**config.mk**
```make
export PLATFORM = ihp-sg13g2
export DESIGN_NAME = instr_ctrl_flat
export DESIGN_NICKNAME = d
export VERILOG_FILES = /design/src/rtl/instr_ctrl_pkg.sv /design/src/rtl/instr_ctrl_if.sv /design/src/rtl/instr_ctrl_decode.sv /design/src/rtl/instr_ctrl.sv /design/src/flat_wrapper.sv
export SDC_FILE = /design/constraint.sdc
export NUM_CORES = 1
export LEC_CHECK = 0
export ABC_AREA = 1
export ABC_CLOCK_PERIOD_IN_PS = 1000
export BUFFER_PORTS_ARGS = -buffer_cell sg13g2_buf_2
export CAP_MARGIN = 40
export CORE_UTILIZATION = 34
export DETAILED_ROUTE_END_ITERATION = 12
export GPL_TIMING_DRIVEN = 0
export HOLD_SLACK_MARGIN = 0.12
export SLEW_MARGIN = 10
export SYNTH_ARGS = -nofsm -noshare
export SYNTH_HDL_FRONTEND = slang
export SYNTH_SLANG_ARGS = --single-unit
```
**constraint.sdc**
```tcl
create_clock -name CLK -period 1 [get_ports CLK]
set_input_delay 0.2 -clock CLK [delete_from_list [all_inputs] [get_ports CLK]]
set_output_delay 0.2 -clock CLK [all_outputs]
set_load 0.05 [all_outputs]
```
**src/rtl/instr_ctrl_pkg.sv**
```systemverilog
// Shared definitions for the instruction controller slice.
// Holds the opcode map, FSM state encoding and register-bank addresses
// so the controller, the ALU and the register bank agree on one set of
// values.
//   Types   : instr_t, regAddr_t, opcode_t, state_t
//   Consts  : REG_ACC (accumulator address; reg_a = 00, reg_b = 01)
//   Helpers : isLegalOp()
package instr_ctrl_pkg;

    typedef logic [7:0] instr_t;
    typedef logic [1:0] regAddr_t;

    typedef enum logic [3:0] {
        OP_NOP = 4'd0,
        OP_ADD = 4'd1,
        OP_SUB = 4'd2,
        OP_AND = 4'd3,
        OP_OR  = 4'd4,
        OP_MOV = 4'd5,
        OP_MUL = 4'd6
    } opcode_t;

    typedef enum logic [2:0] {
        ST_IDLE,
        ST_DECODE,
        ST_READ,
        ST_EXEC,
        ST_WRITE
    } state_t;

    localparam regAddr_t REG_ACC = 2'b10;

    // MUL is the highest defined opcode; everything above it is rejected.
    function automatic logic isLegalOp(input logic [3:0] op);
        return (op <= 4'(OP_MUL));
    endfunction

endpackage

```
**src/rtl/instr_ctrl_if.sv**
```systemverilog
// Instruction / register-bank / ALU control bundle of the controller.
//   instr_valid, instr   : instruction offer from the fetch side
//   instr_ready          : controller can accept an instruction
//   opwrite, reg_write   : register-bank write enable and write address
//   src_1, src_2         : register-bank read addresses
//   alu_en, alu_op       : ALU enable and operation
//   done, illegal        : instruction completed / opcode rejected
// master = instruction source and observer, slave = the controller.
interface instr_ctrl_if import instr_ctrl_pkg::*; ();

    logic       instr_valid;
    instr_t     instr;
    logic       instr_ready;
    logic       opwrite;
    regAddr_t   reg_write;
    regAddr_t   src_1;
    regAddr_t   src_2;
    logic       alu_en;
    logic [2:0] alu_op;
    logic       done;
    logic       illegal;

    modport master (
        output instr_valid, instr,
        input  instr_ready, opwrite, reg_write, src_1, src_2,
               alu_en, alu_op, done, illegal
    );

    modport slave (
        input  instr_valid, instr,
        output instr_ready, opwrite, reg_write, src_1, src_2,
               alu_en, alu_op, done, illegal
    );

endinterface

```
**src/rtl/instr_ctrl_decode.sv**
```systemverilog
// Combinational opcode decode for the instruction controller.
//   i_opcode : IR[7:4]
//   i_src2   : IR[1:0], doubles as the MOV destination
//   o_legal  : opcode is defined
//   o_isNop  : opcode is NOP
//   o_isMul  : opcode is MUL (multi-cycle execute)
//   o_dest   : register-bank write address for the WRITE phase
//   o_aluOp  : ALU operation code
module instr_decode import instr_ctrl_pkg::*; (
    input  logic [3:0] i_opcode,
    input  regAddr_t   i_src2,
    output logic       o_legal,
    output logic       o_isNop,
    output logic       o_isMul,
    output regAddr_t   o_dest,
    output logic [2:0] o_aluOp
);

    // Arithmetic/logic results always land in the accumulator; MOV
    // copies src_1 through the ALU into the register named by IR[1:0].
    always_comb begin
        o_legal = isLegalOp(i_opcode);
        o_isNop = (i_opcode == 4'(OP_NOP));
        o_isMul = (i_opcode == 4'(OP_MUL));
        o_aluOp = i_opcode[2:0];
        o_dest  = (i_opcode == 4'(OP_MOV)) ? i_src2 : REG_ACC;
    end

endmodule

```
**src/rtl/instr_ctrl.sv**
```systemverilog
// Instruction controller: accepts one 8-bit instruction at a time and
// sequences register-bank reads, ALU execution and the result write.
//   MUL_CYCLES : EXEC length for MUL (1..15)
//   CLK        : clock, rising edge
//   RST        : asynchronous active-high reset
//   bus        : instr_ctrl_if.slave (instruction handshake, register-bank
//                and ALU controls, done/illegal status)
// Flow: IDLE -> DECODE -> READ -> EXEC (1 or MUL_CYCLES) -> WRITE -> IDLE,
// with NOP and illegal opcodes returning to IDLE straight from DECODE.
module instr_ctrl import instr_ctrl_pkg::*; #(
    parameter int MUL_CYCLES = 4
) (
    input  logic        CLK,
    input  logic        RST,
    instr_ctrl_if.slave bus
);

    // Counter counts down to zero, so MUL loads one less than its length.
    localparam logic [3:0] MUL_LOAD = 4'(MUL_CYCLES - 1);

    state_t     r_state;
    state_t     w_nextState;
    instr_t     r_ir;
    logic [3:0] r_cnt;

    logic       w_accept;
    logic       w_legal;
    logic       w_isNop;
    logic       w_isMul;
    regAddr_t   w_dest;
    logic [2:0] w_aluOp;

    instr_decode u_decode (
        .i_opcode (r_ir[7:4]),
        .i_src2   (r_ir[1:0]),
        .o_legal  (w_legal),
        .o_isNop  (w_isNop),
        .o_isMul  (w_isMul),
        .o_dest   (w_dest),
        .o_aluOp  (w_aluOp)
    );

    // Offers are only looked at while idle; anything on the bus during
    // a running instruction is ignored.
    assign w_accept = (r_state == ST_IDLE) && bus.instr_valid;

    // State register. Reset is asynchronous so an in-flight write is
    // cut off immediately, not at the next edge.
    always_ff @(posedge CLK or posedge RST) begin
        if (RST) begin
            r_state <= ST_IDLE;
        end else begin
            r_state <= w_nextState;
        end
    end

    // Instruction register, captured on the accepting edge and held
    // until the next acceptance.
    always_ff @(posedge CLK or posedge RST) begin
        if (RST) begin
            r_ir <= '0;
        end else if (w_accept) begin
            r_ir <= bus.instr;
        end
    end

    // EXEC length counter: loaded while in READ so it is valid on the
    // first EXEC cycle, then stepped down until it reaches zero.
    always_ff @(posedge CLK or posedge RST) begin
        if (RST) begin
            r_cnt <= '0;
        end else if (r_state == ST_READ) begin
            r_cnt <= w_isMul ? MUL_LOAD : 4'd0;
        end else if ((r_state == ST_EXEC) && (r_cnt != 4'd0)) begin
            r_cnt <= r_cnt - 4'd1;
        end
    end

    // Next-state logic.
    always_comb begin
        w_nextState = r_state;
        case (r_state)
            ST_IDLE: begin
                if (w_accept) w_nextState = ST_DECODE;
            end
            ST_DECODE: begin
                if (!w_legal || w_isNop) w_nextState = ST_IDLE;
                else                     w_nextState = ST_READ;
            end
            ST_READ: begin
                w_nextState = ST_EXEC;
            end
            ST_EXEC: begin
                if (r_cnt == 4'd0) w_nextState = ST_WRITE;
            end
            ST_WRITE: begin
                w_nextState = ST_IDLE;
            end
            default: begin
                w_nextState = ST_IDLE;
            end
        endcase
    end

    // Moore output decode. Read addresses stay up through WRITE so a MOV
    // source is still presented to the ALU while its result is written.
    always_comb begin
        bus.instr_ready = 1'b0;
        bus.opwrite     = 1'b0;
        bus.reg_write   = '0;
        bus.src_1       = '0;
        bus.src_2       = '0;
        bus.alu_en      = 1'b0;
        bus.alu_op      = '0;
        bus.done        = 1'b0;
        bus.illegal     = 1'b0;
        case (r_state)
            ST_IDLE: begin
                bus.instr_ready = 1'b1;
            end
            ST_DECODE: begin
                bus.illegal = !w_legal;
                bus.done    = w_legal && w_isNop;
            end
            ST_READ: begin
                bus.src_1 = r_ir[3:2];
                bus.src_2 = r_ir[1:0];
            end
            ST_EXEC: begin
                bus.src_1  = r_ir[3:2];
                bus.src_2  = r_ir[1:0];
                bus.alu_en = 1'b1;
                bus.alu_op = w_aluOp;
            end
            ST_WRITE: begin
                bus.src_1     = r_ir[3:2];
                bus.src_2     = r_ir[1:0];
                bus.opwrite   = 1'b1;
                bus.reg_write = w_dest;
                bus.done      = 1'b1;
            end
            default: begin
                bus.instr_ready = 1'b0;
            end
        endcase
    end

endmodule

```
**src/flat_wrapper.sv**
```systemverilog
// flat-port wrapper written by rule: the top's interface ports become plain ports
module instr_ctrl_flat import instr_ctrl_pkg::*;
#(
    parameter int MUL_CYCLES = 4
)
  (CLK, RST, bus_instr_valid, bus_instr, bus_instr_ready, bus_opwrite, bus_reg_write, bus_src_1, bus_src_2, bus_alu_en, bus_alu_op, bus_done, bus_illegal);
  instr_ctrl_if bus_i ();
  input  logic CLK;
  input  logic RST;
  input wire logic [$bits(bus_i.instr_valid)-1:0] bus_instr_valid;
  input wire logic [$bits(bus_i.instr)-1:0] bus_instr;
  output wire logic [$bits(bus_i.instr_ready)-1:0] bus_instr_ready;
  output wire logic [$bits(bus_i.opwrite)-1:0] bus_opwrite;
  output wire logic [$bits(bus_i.reg_write)-1:0] bus_reg_write;
  output wire logic [$bits(bus_i.src_1)-1:0] bus_src_1;
  output wire logic [$bits(bus_i.src_2)-1:0] bus_src_2;
  output wire logic [$bits(bus_i.alu_en)-1:0] bus_alu_en;
  output wire logic [$bits(bus_i.alu_op)-1:0] bus_alu_op;
  output wire logic [$bits(bus_i.done)-1:0] bus_done;
  output wire logic [$bits(bus_i.illegal)-1:0] bus_illegal;
  assign bus_i.instr_valid = bus_instr_valid;
  assign bus_i.instr = bus_instr;
  assign bus_instr_ready = bus_i.instr_ready;
  assign bus_opwrite = bus_i.opwrite;
  assign bus_reg_write = bus_i.reg_write;
  assign bus_src_1 = bus_i.src_1;
  assign bus_src_2 = bus_i.src_2;
  assign bus_alu_en = bus_i.alu_en;
  assign bus_alu_op = bus_i.alu_op;
  assign bus_done = bus_i.done;
  assign bus_illegal = bus_i.illegal;
  instr_ctrl #(.MUL_CYCLES(MUL_CYCLES)) u_core (.CLK(CLK), .RST(RST), .bus(bus_i));
endmodule
```
==> metrics.md, run 1 <==
| Metric | Value |
|---|---|
| Post-CTS Hold Fix Bufs | 0 |
| Area of combinational cells with multiple inputs | 725.8 um^2 |
| Number of nets in the layout | 167 |
| Port Buffer Count | 24 |
| Worst hold-check slack | 0.1858 ns |
| Cell at the root of the clock tree | sg13g2_buf_2 |
| First-pass GRT wire length | 5155 um |
| Period utilisation layout | 106.9% |
| Cell types with the largest area share after synthesis | sg13g2_dfrbpq_1, sg13g2_inv_1, sg13g2_nor2_1, sg13g2_nand2_1, sg13g2_a21oi_1 |
| Part of the Yosys area used for sequential elements | 48.16% |
| Source-to-sink clock delay at the later pin of the worst-skew pair | 0.18 ns |
| Area of all placed cells without fillers | 2308 um^2 |
| Worst-case vdd ir drop | 0.007051 V |
| Commonest cells after routing, fill and taps aside | sg13g2_buf_2, sg13g2_buf_1, sg13g2_buf_8, sg13g2_inv_1, sg13g2_nor2_2 |
| Pins over their fanout limit | 0 |
| Hold violation total from the final report | 0 |
| Worst EP arrival | 0.87 ns |
| Netlist area before placement | 1526 um^2 |
| Mapped Cells | 106 |
| Chip Height | 102.0 um |
| Worst EP required | 0.80 ns |
| Initial core utilization | 35.59% |
| Pleak | 146.8 nW |
| DRC errors left | 0 |
| Number of nets produced by synthesis | 117 |
| Core area | 4287 um^2 |
| Total routing usage reported by global routing | 4.574% |
| Layout cell share with drive strength beyond 1 | 50.96% |
| First-iteration detailed-routing DRC count | 42 |
| Biggest fanout along the worst timing path | 5 |
| 1st-pass router iterations | 4 |
| Headroom to the max-slew limit | 90.17% |
| Area used by sequential logic in the layout | 747.5 um^2 |
| Final routed wirelength across all metal layers | 3395 um |
| CTS tree | built |
| Instance count after placement with tap cells included | 133 |
| Wire per inst | 21.62 um |
| Final critical path time including I/O delays and setup | 1.069 ns |
| Total global routing overflow | 0 |
| Per-cell via count in the routed design | 4.975 |
| Type of element launching the critical path | register |
| Power Density | 1449 nW/um^2 |
| Remaining antenna violation count | 0 |
| Fmax | 0.9356 GHz |
| Final core utilization | 53.83% |
| Number of warning messages in the yosys log | 1 |
| Initial antenna violation count | 0 |
| Clock Skews | 0.008505 ns |
| Clock sinks | 15 |
| Portion of synthesized cell area occupied by the leading cell type | 48.16% |
| Count of different cell masters after synthesis | 20 |
| Well Taps | 0 |
| Setup repair after global routing missed its margin | yes |
| CTS H-Tree Depth | 2 |
| Post-DP HPWL | 2336 um |
| Most frequent standard cell in the layout excluding fill and tap cells | sg13g2_buf_2 |
| Count of inserted antenna diode cells | 0 |
| Min setup slack post-route | -0.06885 ns |
| Final-layout fill cell count | 236 |
| Relative area change from synthesis to final layout | 51.25% |
| Outcome | finished, violations left |
| DP Area | 1834 um^2 |
| FF+latch count, synth | 15 |
| Type of element capturing the critical path | output port |
| Violations in the final reports | negative setup slack |
| Die Wd | 102.0 um |
| Total Power | 0.003345 W |
| Post-synthesis cell type with the largest combined area | sg13g2_dfrbpq_1 |
| Row count | 17 |
| Via count of the first global-routing pass | 822 |
| Final non-filler cell total | 157 |
| CTS Buffer Depth | 2 |
| Via count | 781 |
| Count of maximum capacitance violations | 0 |
| CTS buffer count | 5 |
| Largest net degree at the start of global routing | 9 |
| Final setup violation count | 12 |
| Crit Path Class | register to output port |
| Area enclosed by the die boundary | 10400 um^2 |
| Post-synthesis area per instance | 14.40 um^2 |
| Class of the most critical hold timing path | input port to register |
| Max Transition Viols Final | 0 |
| Clock input transition at the sequential cells of the worst setup and hold paths | 0.05 ns |
| I/O pin count | 25 |
| Routability Congestion | 0.4988 |
| Transition at the pin with the smallest max-transition slack | 0.2464 ns |
where the power goes:
part,internal [W],switching [W]
combinational,0.000837,0.000918
sequential,0.00118,0.000148
clock,0.000124,0.000135
metrics by stage:
stage | TNS [ns] | worst slack, ns
finish | -0.3605 | -0.06885
global route | -1.592 | -0.1342
CTS | -0.3299 | -0.06000
detailed placement | -0.003483 | -0.003483
global placement | 0 | 0.1072
floorplan | -0.9583 | -0.1522
synthesized netlist by cell type, drive strengths merged:
cell type  count
dfrbpq        15
nand2         16
nor4           1
mux2           2
nor2          19
inv           19
nand2b         5
buf            2
nor2b          3
nor3           5
nand4          1
a21oi          9
o21ai          2
nand3b         1
nand3          6
area by class of cell:
class | count | area share, %
buffer | 2 | 1.651
clock inverter | 1 | 0.2358
inverter | 19 | 5.582
multi-input combinational | 70 | 31.45
sequential | 15 | 32.39
clock buffer | 7 | 2.594
timing repair buffer | 43 | 26.10
worst max-delay path, stage by stage (launching register included):
cell             delay [ns]
sg13g2_dfrbpq_2        0.22
sg13g2_nor3_2          0.15
sg13g2_inv_2           0.08
sg13g2_nor3_2          0.13
sg13g2_buf_8           0.12
timing repair:
| item | CTS | global route |
|---|---|---|
| setup buffers | 13 | 4 |
| pin swaps | 9 | 1 |
| resized for setup | 31 | 17 |
| endpoints found under the setup margin | 15 | 17 |
logic make-up after synthesis:
kind of cell    synth area share (%)
flops                          48.16
compound gates                 6.540
mux                            2.616
buf+inv                        9.631
simple gates                   33.06
final timing paths:
path	from	endpoint	slack [ns]	cells past startpoint
hold / removal	bus_instr[7]	u_core.r_ir[7]	0.19	3
max in group asynchronous	RST	u_core.r_ir[2]	0.48	3
setup / recovery	u_core.r_state[1]	bus_reg_write[0]	-0.07	4
setup reg to reg	u_core.r_state[1]	u_core.r_cnt[0]	-0.01	9
hold reg to reg	u_core.r_cnt[3]	u_core.r_cnt[3]	0.29	2
min in group asynchronous	RST	u_core.r_ir[6]	0.46	3
per-layer routing:
layer | track usage, % | vias to the layer above | wire [um]
Metal4 | 0 | 0 | 53
Metal5 | 0 | - | 0
Metal1 | - | 447 | -
Metal3 | 5.892 | 10 | 1095
Metal2 | 13.50 | 324 | 2245
state kept, by name, summed over array words and instances (netlist names):
name	count
u_core.r_ir	8
u_core.r_cnt	4
u_core.r_state	3
No activity file was read; power rests on OpenSTA's default activity.
==> run 2: changes to the inputs <==
--- a/config.mk
+++ b/config.mk
@@ -9,10 +9,12 @@
 export ABC_CLOCK_PERIOD_IN_PS = 1000
 export BUFFER_PORTS_ARGS = -buffer_cell sg13g2_buf_2
 export CAP_MARGIN = 40
+export CORE_MARGIN = 24
 export CORE_UTILIZATION = 34
 export DETAILED_ROUTE_END_ITERATION = 12
 export GPL_TIMING_DRIVEN = 0
 export HOLD_SLACK_MARGIN = 0.12
+export SKIP_CTS_REPAIR_TIMING = 1
 export SLEW_MARGIN = 10
 export SYNTH_ARGS = -nofsm -noshare
 export SYNTH_HDL_FRONTEND = slang
==> metrics.md, run 2 (same netlist as run 1, synthesis figures left out) <==
| Metric | Value |
|---|---|
| Outcome | finished, violations left |
| Violations in the final reports | negative setup slack |
| Worst EP required | 0.80 ns |
| Count of inserted antenna diode cells | 0 |
| Number of nets in the layout | 165 |
| Row count | 17 |
| Pleak | 145.7 nW |
| Final routed wirelength across all metal layers | 3356 um |
| I/O pin count | 25 |
| Clock input transition at the sequential cells of the worst setup and hold paths | 0.05 ns |
| CTS H-Tree Depth | 2 |
| Max Transition Viols Final | 0 |
| CTS Buffer Depth | 2 |
| Headroom to the max-slew limit | 90.04% |
| Type of element capturing the critical path | output port |
| Biggest fanout along the worst timing path | 3 |
| Total routing usage reported by global routing | 3.677% |
| Port Buffer Count | 24 |
| Worst-case vdd ir drop | 0.009231 V |
| Post-DP HPWL | 2546 um |
| Worst hold endpoint | u_core.r_ir[5] |
| Final non-filler cell total | 155 |
| Period utilisation layout | 106.6% |
| Fmax | 0.9378 GHz |
| Registers with the highest flip-flop counts | u_core.r_ir (8), u_core.r_cnt (4), u_core.r_state (3) |
| Register ranked first by flip-flop count | u_core.r_ir |
| Min setup slack post-route | -0.06634 ns |
| R2r setup slk | 0.02 ns |
| Crit Path Class | register to output port |
| Class of the most critical hold timing path | input port to register |
| Transition at the pin with the smallest max-transition slack | 0.2498 ns |
| Worst hold-check slack | 0.1791 ns |
| Layout cell share with drive strength beyond 1 | 49.03% |
| Via count | 807 |
| Initial core utilization | 35.59% |
| Count of maximum capacitance violations | 0 |
| Final setup violation count | 10 |
| Initial antenna violation count | 0 |
| Pins over their fanout limit | 0 |
| Well Taps | 0 |
| Commonest cells after routing, fill and taps aside | sg13g2_buf_2, sg13g2_buf_1, sg13g2_nor2_2, sg13g2_inv_1, sg13g2_buf_8 |
| CTS buffer count | 5 |
| Power Density | 1457 nW/um^2 |
| Worst EP arrival | 0.87 ns |
| Type of element launching the critical path | register |
| Per-cell via count in the routed design | 5.206 |
| Setup repair after global routing missed its margin | yes |
| Chip Height | 115.0 um |
| Instance count after placement with tap cells included | 133 |
| Source-to-sink clock delay at the later pin of the worst-skew pair | 0.18 ns |
| CTS tree | built |
| Relative area change from synthesis to final layout | 49.46% |
| Hold violation total from the final report | 0 |
| Area enclosed by the die boundary | 13220 um^2 |
| Total global routing overflow | 0 |
| Remaining antenna violation count | 0 |
| Clock sinks | 15 |
| Wire per inst | 21.65 um |
| First-iteration detailed-routing DRC count | 30 |
| Core area | 4287 um^2 |
| DRC errors left | 0 |
| Worst hold path depth | 3 |
| Final critical path time including I/O delays and setup | 1.066 ns |
| Max FFs per register | 8 |
| 1st-pass router iterations | 4 |
| Largest net degree at the start of global routing | 9 |
| Number of cell instances on the worst register-to-register path | 7 |
| Die Wd | 115.0 um |
| Hold path startpoint | bus_instr[5] |
| First-pass GRT wire length | 4996 um |
| Via count of the first global-routing pass | 765 |
| Reg-to-reg startpoint | u_core.r_state[2] |
| Routability Congestion | 0.4990 |
| Reg2Reg Capture Point | u_core.r_ir[7] |
| Metal3 routed WL | 1192 um |
| Sum of routed wire segments on Metal2 | 2123 um |
| Clock Skews | 0.005360 ns |
| Cell at the root of the clock tree | sg13g2_buf_2 |
| TNS Setup | -0.4320 ns |
| Total Metal4 wirelength after detailed routing | 39 um |
[run 2: where the power goes]
group	switching [W]	internal (W)	total, W
Clock	0.000141	0.000124	0.000265
Sequential	0.000144	0.00118	0.00132
Combinational	0.000912	0.000826	0.00174
Total	0.00120	0.00213	0.00332
[run 2: worst max-delay path by stage]
stage,start,end,slack (ns),cells past startpoint
3_3_place_gp,u_core.r_ir[5],bus_reg_write[0],0.10,4
3_5_place_dp,u_core.r_state[0],u_core.r_ir[7],-0.02,6
6_report,u_core.r_ir[7],bus_illegal,-0.07,6
4_1_cts,u_core.r_state[2],bus_alu_op[0],-0.13,6
5_1_grt,u_core.r_state[2],bus_src_2[1],-0.14,5
2_1_floorplan,u_core.r_state[2],bus_reg_write[0],-0.15,4
[run 2: stage by stage]
stage	worst slack [ns]	power (W)	area, um^2	utilization (%)
5_1_grt	-0.1420	0.003484	2281	53.20
2_1_floorplan	-0.1522	0.002276	1595	-
3_3_place_gp	0.1050	0.002544	1813	42.28
3_5_place_dp	-0.01541	0.002592	1834	42.78
4_1_cts	-0.1327	0.002858	1900	44.31
6_report	-0.06634	0.003323	2281	53.20
[run 2: cell type report]
| class | count | area [um^2] |
|---|---|---|
| Inverter | 19 | 123.4 |
| Multi-Input combinational cell | 70 | 740.3 |
| Clock inverter | 1 | 5.443 |
| Clock buffer | 7 | 59.88 |
| Fill cell | 241 | 2007 |
| Buffer | 2 | 38.10 |
| Sequential cell | 15 | 743.9 |
| Timing Repair Buffer | 41 | 569.7 |
[run 2: worst max-delay path, stage by stage, from the launching register on]
cell and delay (ns):
sg13g2_dfrbpq_2 0.21, sg13g2_inv_4 0.03, sg13g2_nand3_1 0.12, sg13g2_nor2_2 0.09, sg13g2_nor2_2 0.05, sg13g2_nor2_2 0.07
sg13g2_buf_8 0.10
[run 2: layer usage]
metal,track usage [%],vias up,share of wire [%]
Metal1,-,443,-
Metal2,10.15,353,63
Metal3,5.179,11,36
Metal4,0,0,1.2
Metal5,0,-,0
==> run 3: changes to the inputs <==
--- a/config.mk
+++ b/config.mk
@@ -6,7 +6,7 @@
 export NUM_CORES = 1
 export LEC_CHECK = 0
 export ABC_AREA = 1
-export ABC_CLOCK_PERIOD_IN_PS = 1000
+export ABC_CLOCK_PERIOD_IN_PS = 1200
 export BUFFER_PORTS_ARGS = -buffer_cell sg13g2_buf_2
 export CAP_MARGIN = 40
 export CORE_MARGIN = 24
==> constraint.sdc (replaced) <==
create_clock -name CLK -period 1.2 [get_ports CLK]
set_input_delay 0.24 -clock CLK [delete_from_list [all_inputs] [get_ports CLK]]
set_output_delay 0.24 -clock CLK [all_outputs]
set_load 0.05 [all_outputs]
==> metrics.md, run 3 (same netlist as run 1, synthesis figures left out) <==
| Metric | Value |
|---|---|
| Outcome | completed |
| Initial antenna violation count | 0 |
| Power Density | 1222 nW/um^2 |
| CTS tree | built |
| Crit Path Class | register to output port |
| CTS H-Tree Depth | 2 |
| Total Power | 0.002374 W |
| Cell at the root of the clock tree | sg13g2_buf_2 |
| Routability Congestion | 0.4834 |
| Largest stage delay, worst path | 0.21 ns |
| R2r setup slk | 0.19 ns |
| Headroom to the max-slew limit | 91.04% |
| Clock input transition at the sequential cells of the worst setup and hold paths | 0.05 ns |
| Number of cell instances on the worst register-to-register path | 6 |
| Count of inserted antenna diode cells | 0 |
| Class of the most critical hold timing path | input port to register |
| Worst hold path depth | 3 |
| Reg2Reg Capture Point | u_core.r_ir[7] |
| First-iteration detailed-routing DRC count | 42 |
| Worst EP arrival | 0.91 ns |
| I/O pin count | 25 |
| Min setup slack post-route | 0.05204 ns |
| Registers with the highest flip-flop counts | u_core.r_ir (8), u_core.r_cnt (4), u_core.r_state (3) |
| Final routed wirelength across all metal layers | 3092 um |
| Core area | 4287 um^2 |
| Max Transition Viols Final | 0 |
| Area of combinational cells with multiple inputs | 693.1 um^2 |
| Per-cell via count in the routed design | 5.114 |
| Commonest cells after routing, fill and taps aside | sg13g2_buf_2, sg13g2_inv_1, sg13g2_nand2_1, sg13g2_dfrbpq_1, sg13g2_nor2_2 |
| Well Taps | 0 |
| Transition at the pin with the smallest max-transition slack | 0.2247 ns |
| Chip Height | 115.0 um |
| Wire per inst | 22.09 um |
| 1st-pass router iterations | 6 |
| Relative area change from synthesis to final layout | 27.35% |
| Launching element of the worst setup path | u_core.r_state[2] |
| Hold path startpoint | bus_instr[6] |
| Number of nets in the layout | 152 |
| Largest net degree at the start of global routing | 9 |
| Port Buffer Count | 24 |
| Final-layout fill cell count | 287 |
| Initial core utilization | 35.59% |
| Source-to-sink clock delay at the later pin of the worst-skew pair | 0.18 ns |
| Max FFs per register | 8 |
| CTS buffer count | 5 |
| Die Wd | 115.0 um |
| Area used by sequential logic in the layout | 740.3 um^2 |
| DRC errors left | 0 |
| Clock sinks | 15 |
| Worst hold endpoint | u_core.r_ir[6] |
| Cell with the largest stage delay on the worst path | sg13g2_dfrbpq_2 |
| First-pass GRT wire length | 4651 um |
| Worst-case vdd ir drop | 0.006578 V |
| Remaining antenna violation count | 0 |
| Final setup violation count | 0 |
| Count of maximum capacitance violations | 0 |
| Period utilisation layout | 95.66% |
| Total global routing overflow | 0 |
| Final critical path time including I/O delays and setup | 1.148 ns |
| Biggest fanout along the worst timing path | 5 |
| Via count | 716 |
| Worst EP required | 0.96 ns |
| Reg-to-reg startpoint | u_core.r_state[1] |
| Number of buffers and inverters on the critical path | 3 |
| Post-DP HPWL | 2545 um |
| Pre-CTS worst setup slack | 0.1656 ns |
| Area enclosed by the die boundary | 13220 um^2 |
| Most frequent standard cell in the layout excluding fill and tap cells | sg13g2_buf_2 |
| Total routing usage reported by global routing | 3.388% |
| Critical Path, Cell by Cell | inv_4 > nor3_2 > inv_2 > nor3_2 > buf_8 |
| Type of element launching the critical path | register |
| Pleak | 152.2 nW |
| Type of element capturing the critical path | output port |
| Pins over their fanout limit | 0 |
| Via count of the first global-routing pass | 731 |
| Crit-path leading delay family | simple AND/OR/NAND/NOR gates |
| Layout cell share with drive strength beyond 1 | 42.14% |
| Clock Skews | 0.003309 ns |
| Fmax | 0.8711 GHz |
| CTS Buffer Depth | 2 |
| Register ranked first by flip-flop count | u_core.r_ir |
| Row count | 17 |
| Hold violation total from the final report | 0 |
| Cell repeated most along the worst path | sg13g2_nor3_2 |
run 3: final cells by class:
cell class | instances | area share (%)
Sequential cell | 15 | 38.10
Timing Repair Buffer | 28 | 15.87
Clock buffer | 5 | 2.334
Multi-Input combinational cell | 70 | 35.67
Buffer | 2 | 1.961
Clock inverter | 1 | 0.2801
Inverter | 19 | 5.789
run 3: layer usage:
| metal | share of wire [%] | wire (um) | global-route usage, % |
|---|---|---|---|
| Metal2 | 65 | 2002 | 9.707 |
| Metal3 | 34 | 1057 | 4.503 |
| Metal5 | 0 | 0 | 0 |
| Metal4 | 1.0 | 32 | 0 |
run 3: worst register-to-register path, stage delays in order (launching register included):
cell,delay (ns)
sg13g2_dfrbpq_2,0.22
sg13g2_nor3_2,0.15
sg13g2_nand2_2,0.14
sg13g2_buf_8,0.11
sg13g2_buf_1,0.15
sg13g2_nor2_2,0.08
sg13g2_a21oi_1,0.04
run 3: how the worst max path moves through the flow:
stage                       end  cells after the start
2_1_floorplan      bus_src_1[0]                      4
3_5_place_dp     u_core.r_ir[7]                      6
6_report       bus_reg_write[0]                      5
5_1_grt        bus_reg_write[0]                      5
3_3_place_gp      bus_alu_op[0]                      5
4_1_cts           bus_alu_op[1]                      5
run 3: stage by stage:
| step | std cells | area [um^2] | TNS [ns] | hold slack (ns) | utilization (%) |
|---|---|---|---|---|---|
| floorplan | 106 | 1557 | -0.3561 | 0.2491 | - |
| finish | 140 | 1943 | 0 | 0.2262 | 45.32 |
| CTS | 139 | 1847 | -0.05281 | 0.2209 | 43.08 |
| global placement | 130 | 1774 | 0 | 0.2604 | 41.39 |
| detailed placement | 133 | 1796 | 0 | 0.2706 | 41.90 |
| global route | 140 | 1943 | -0.07607 | 0.2197 | 45.32 |
run 3: where the power goes:
group / switching, W / internal, W
sequential: 0.000110 / 0.000974
clock: 0.000110 / 0.0000847
combinational: 0.000667 / 0.000429
total: 0.000886 / 0.00149
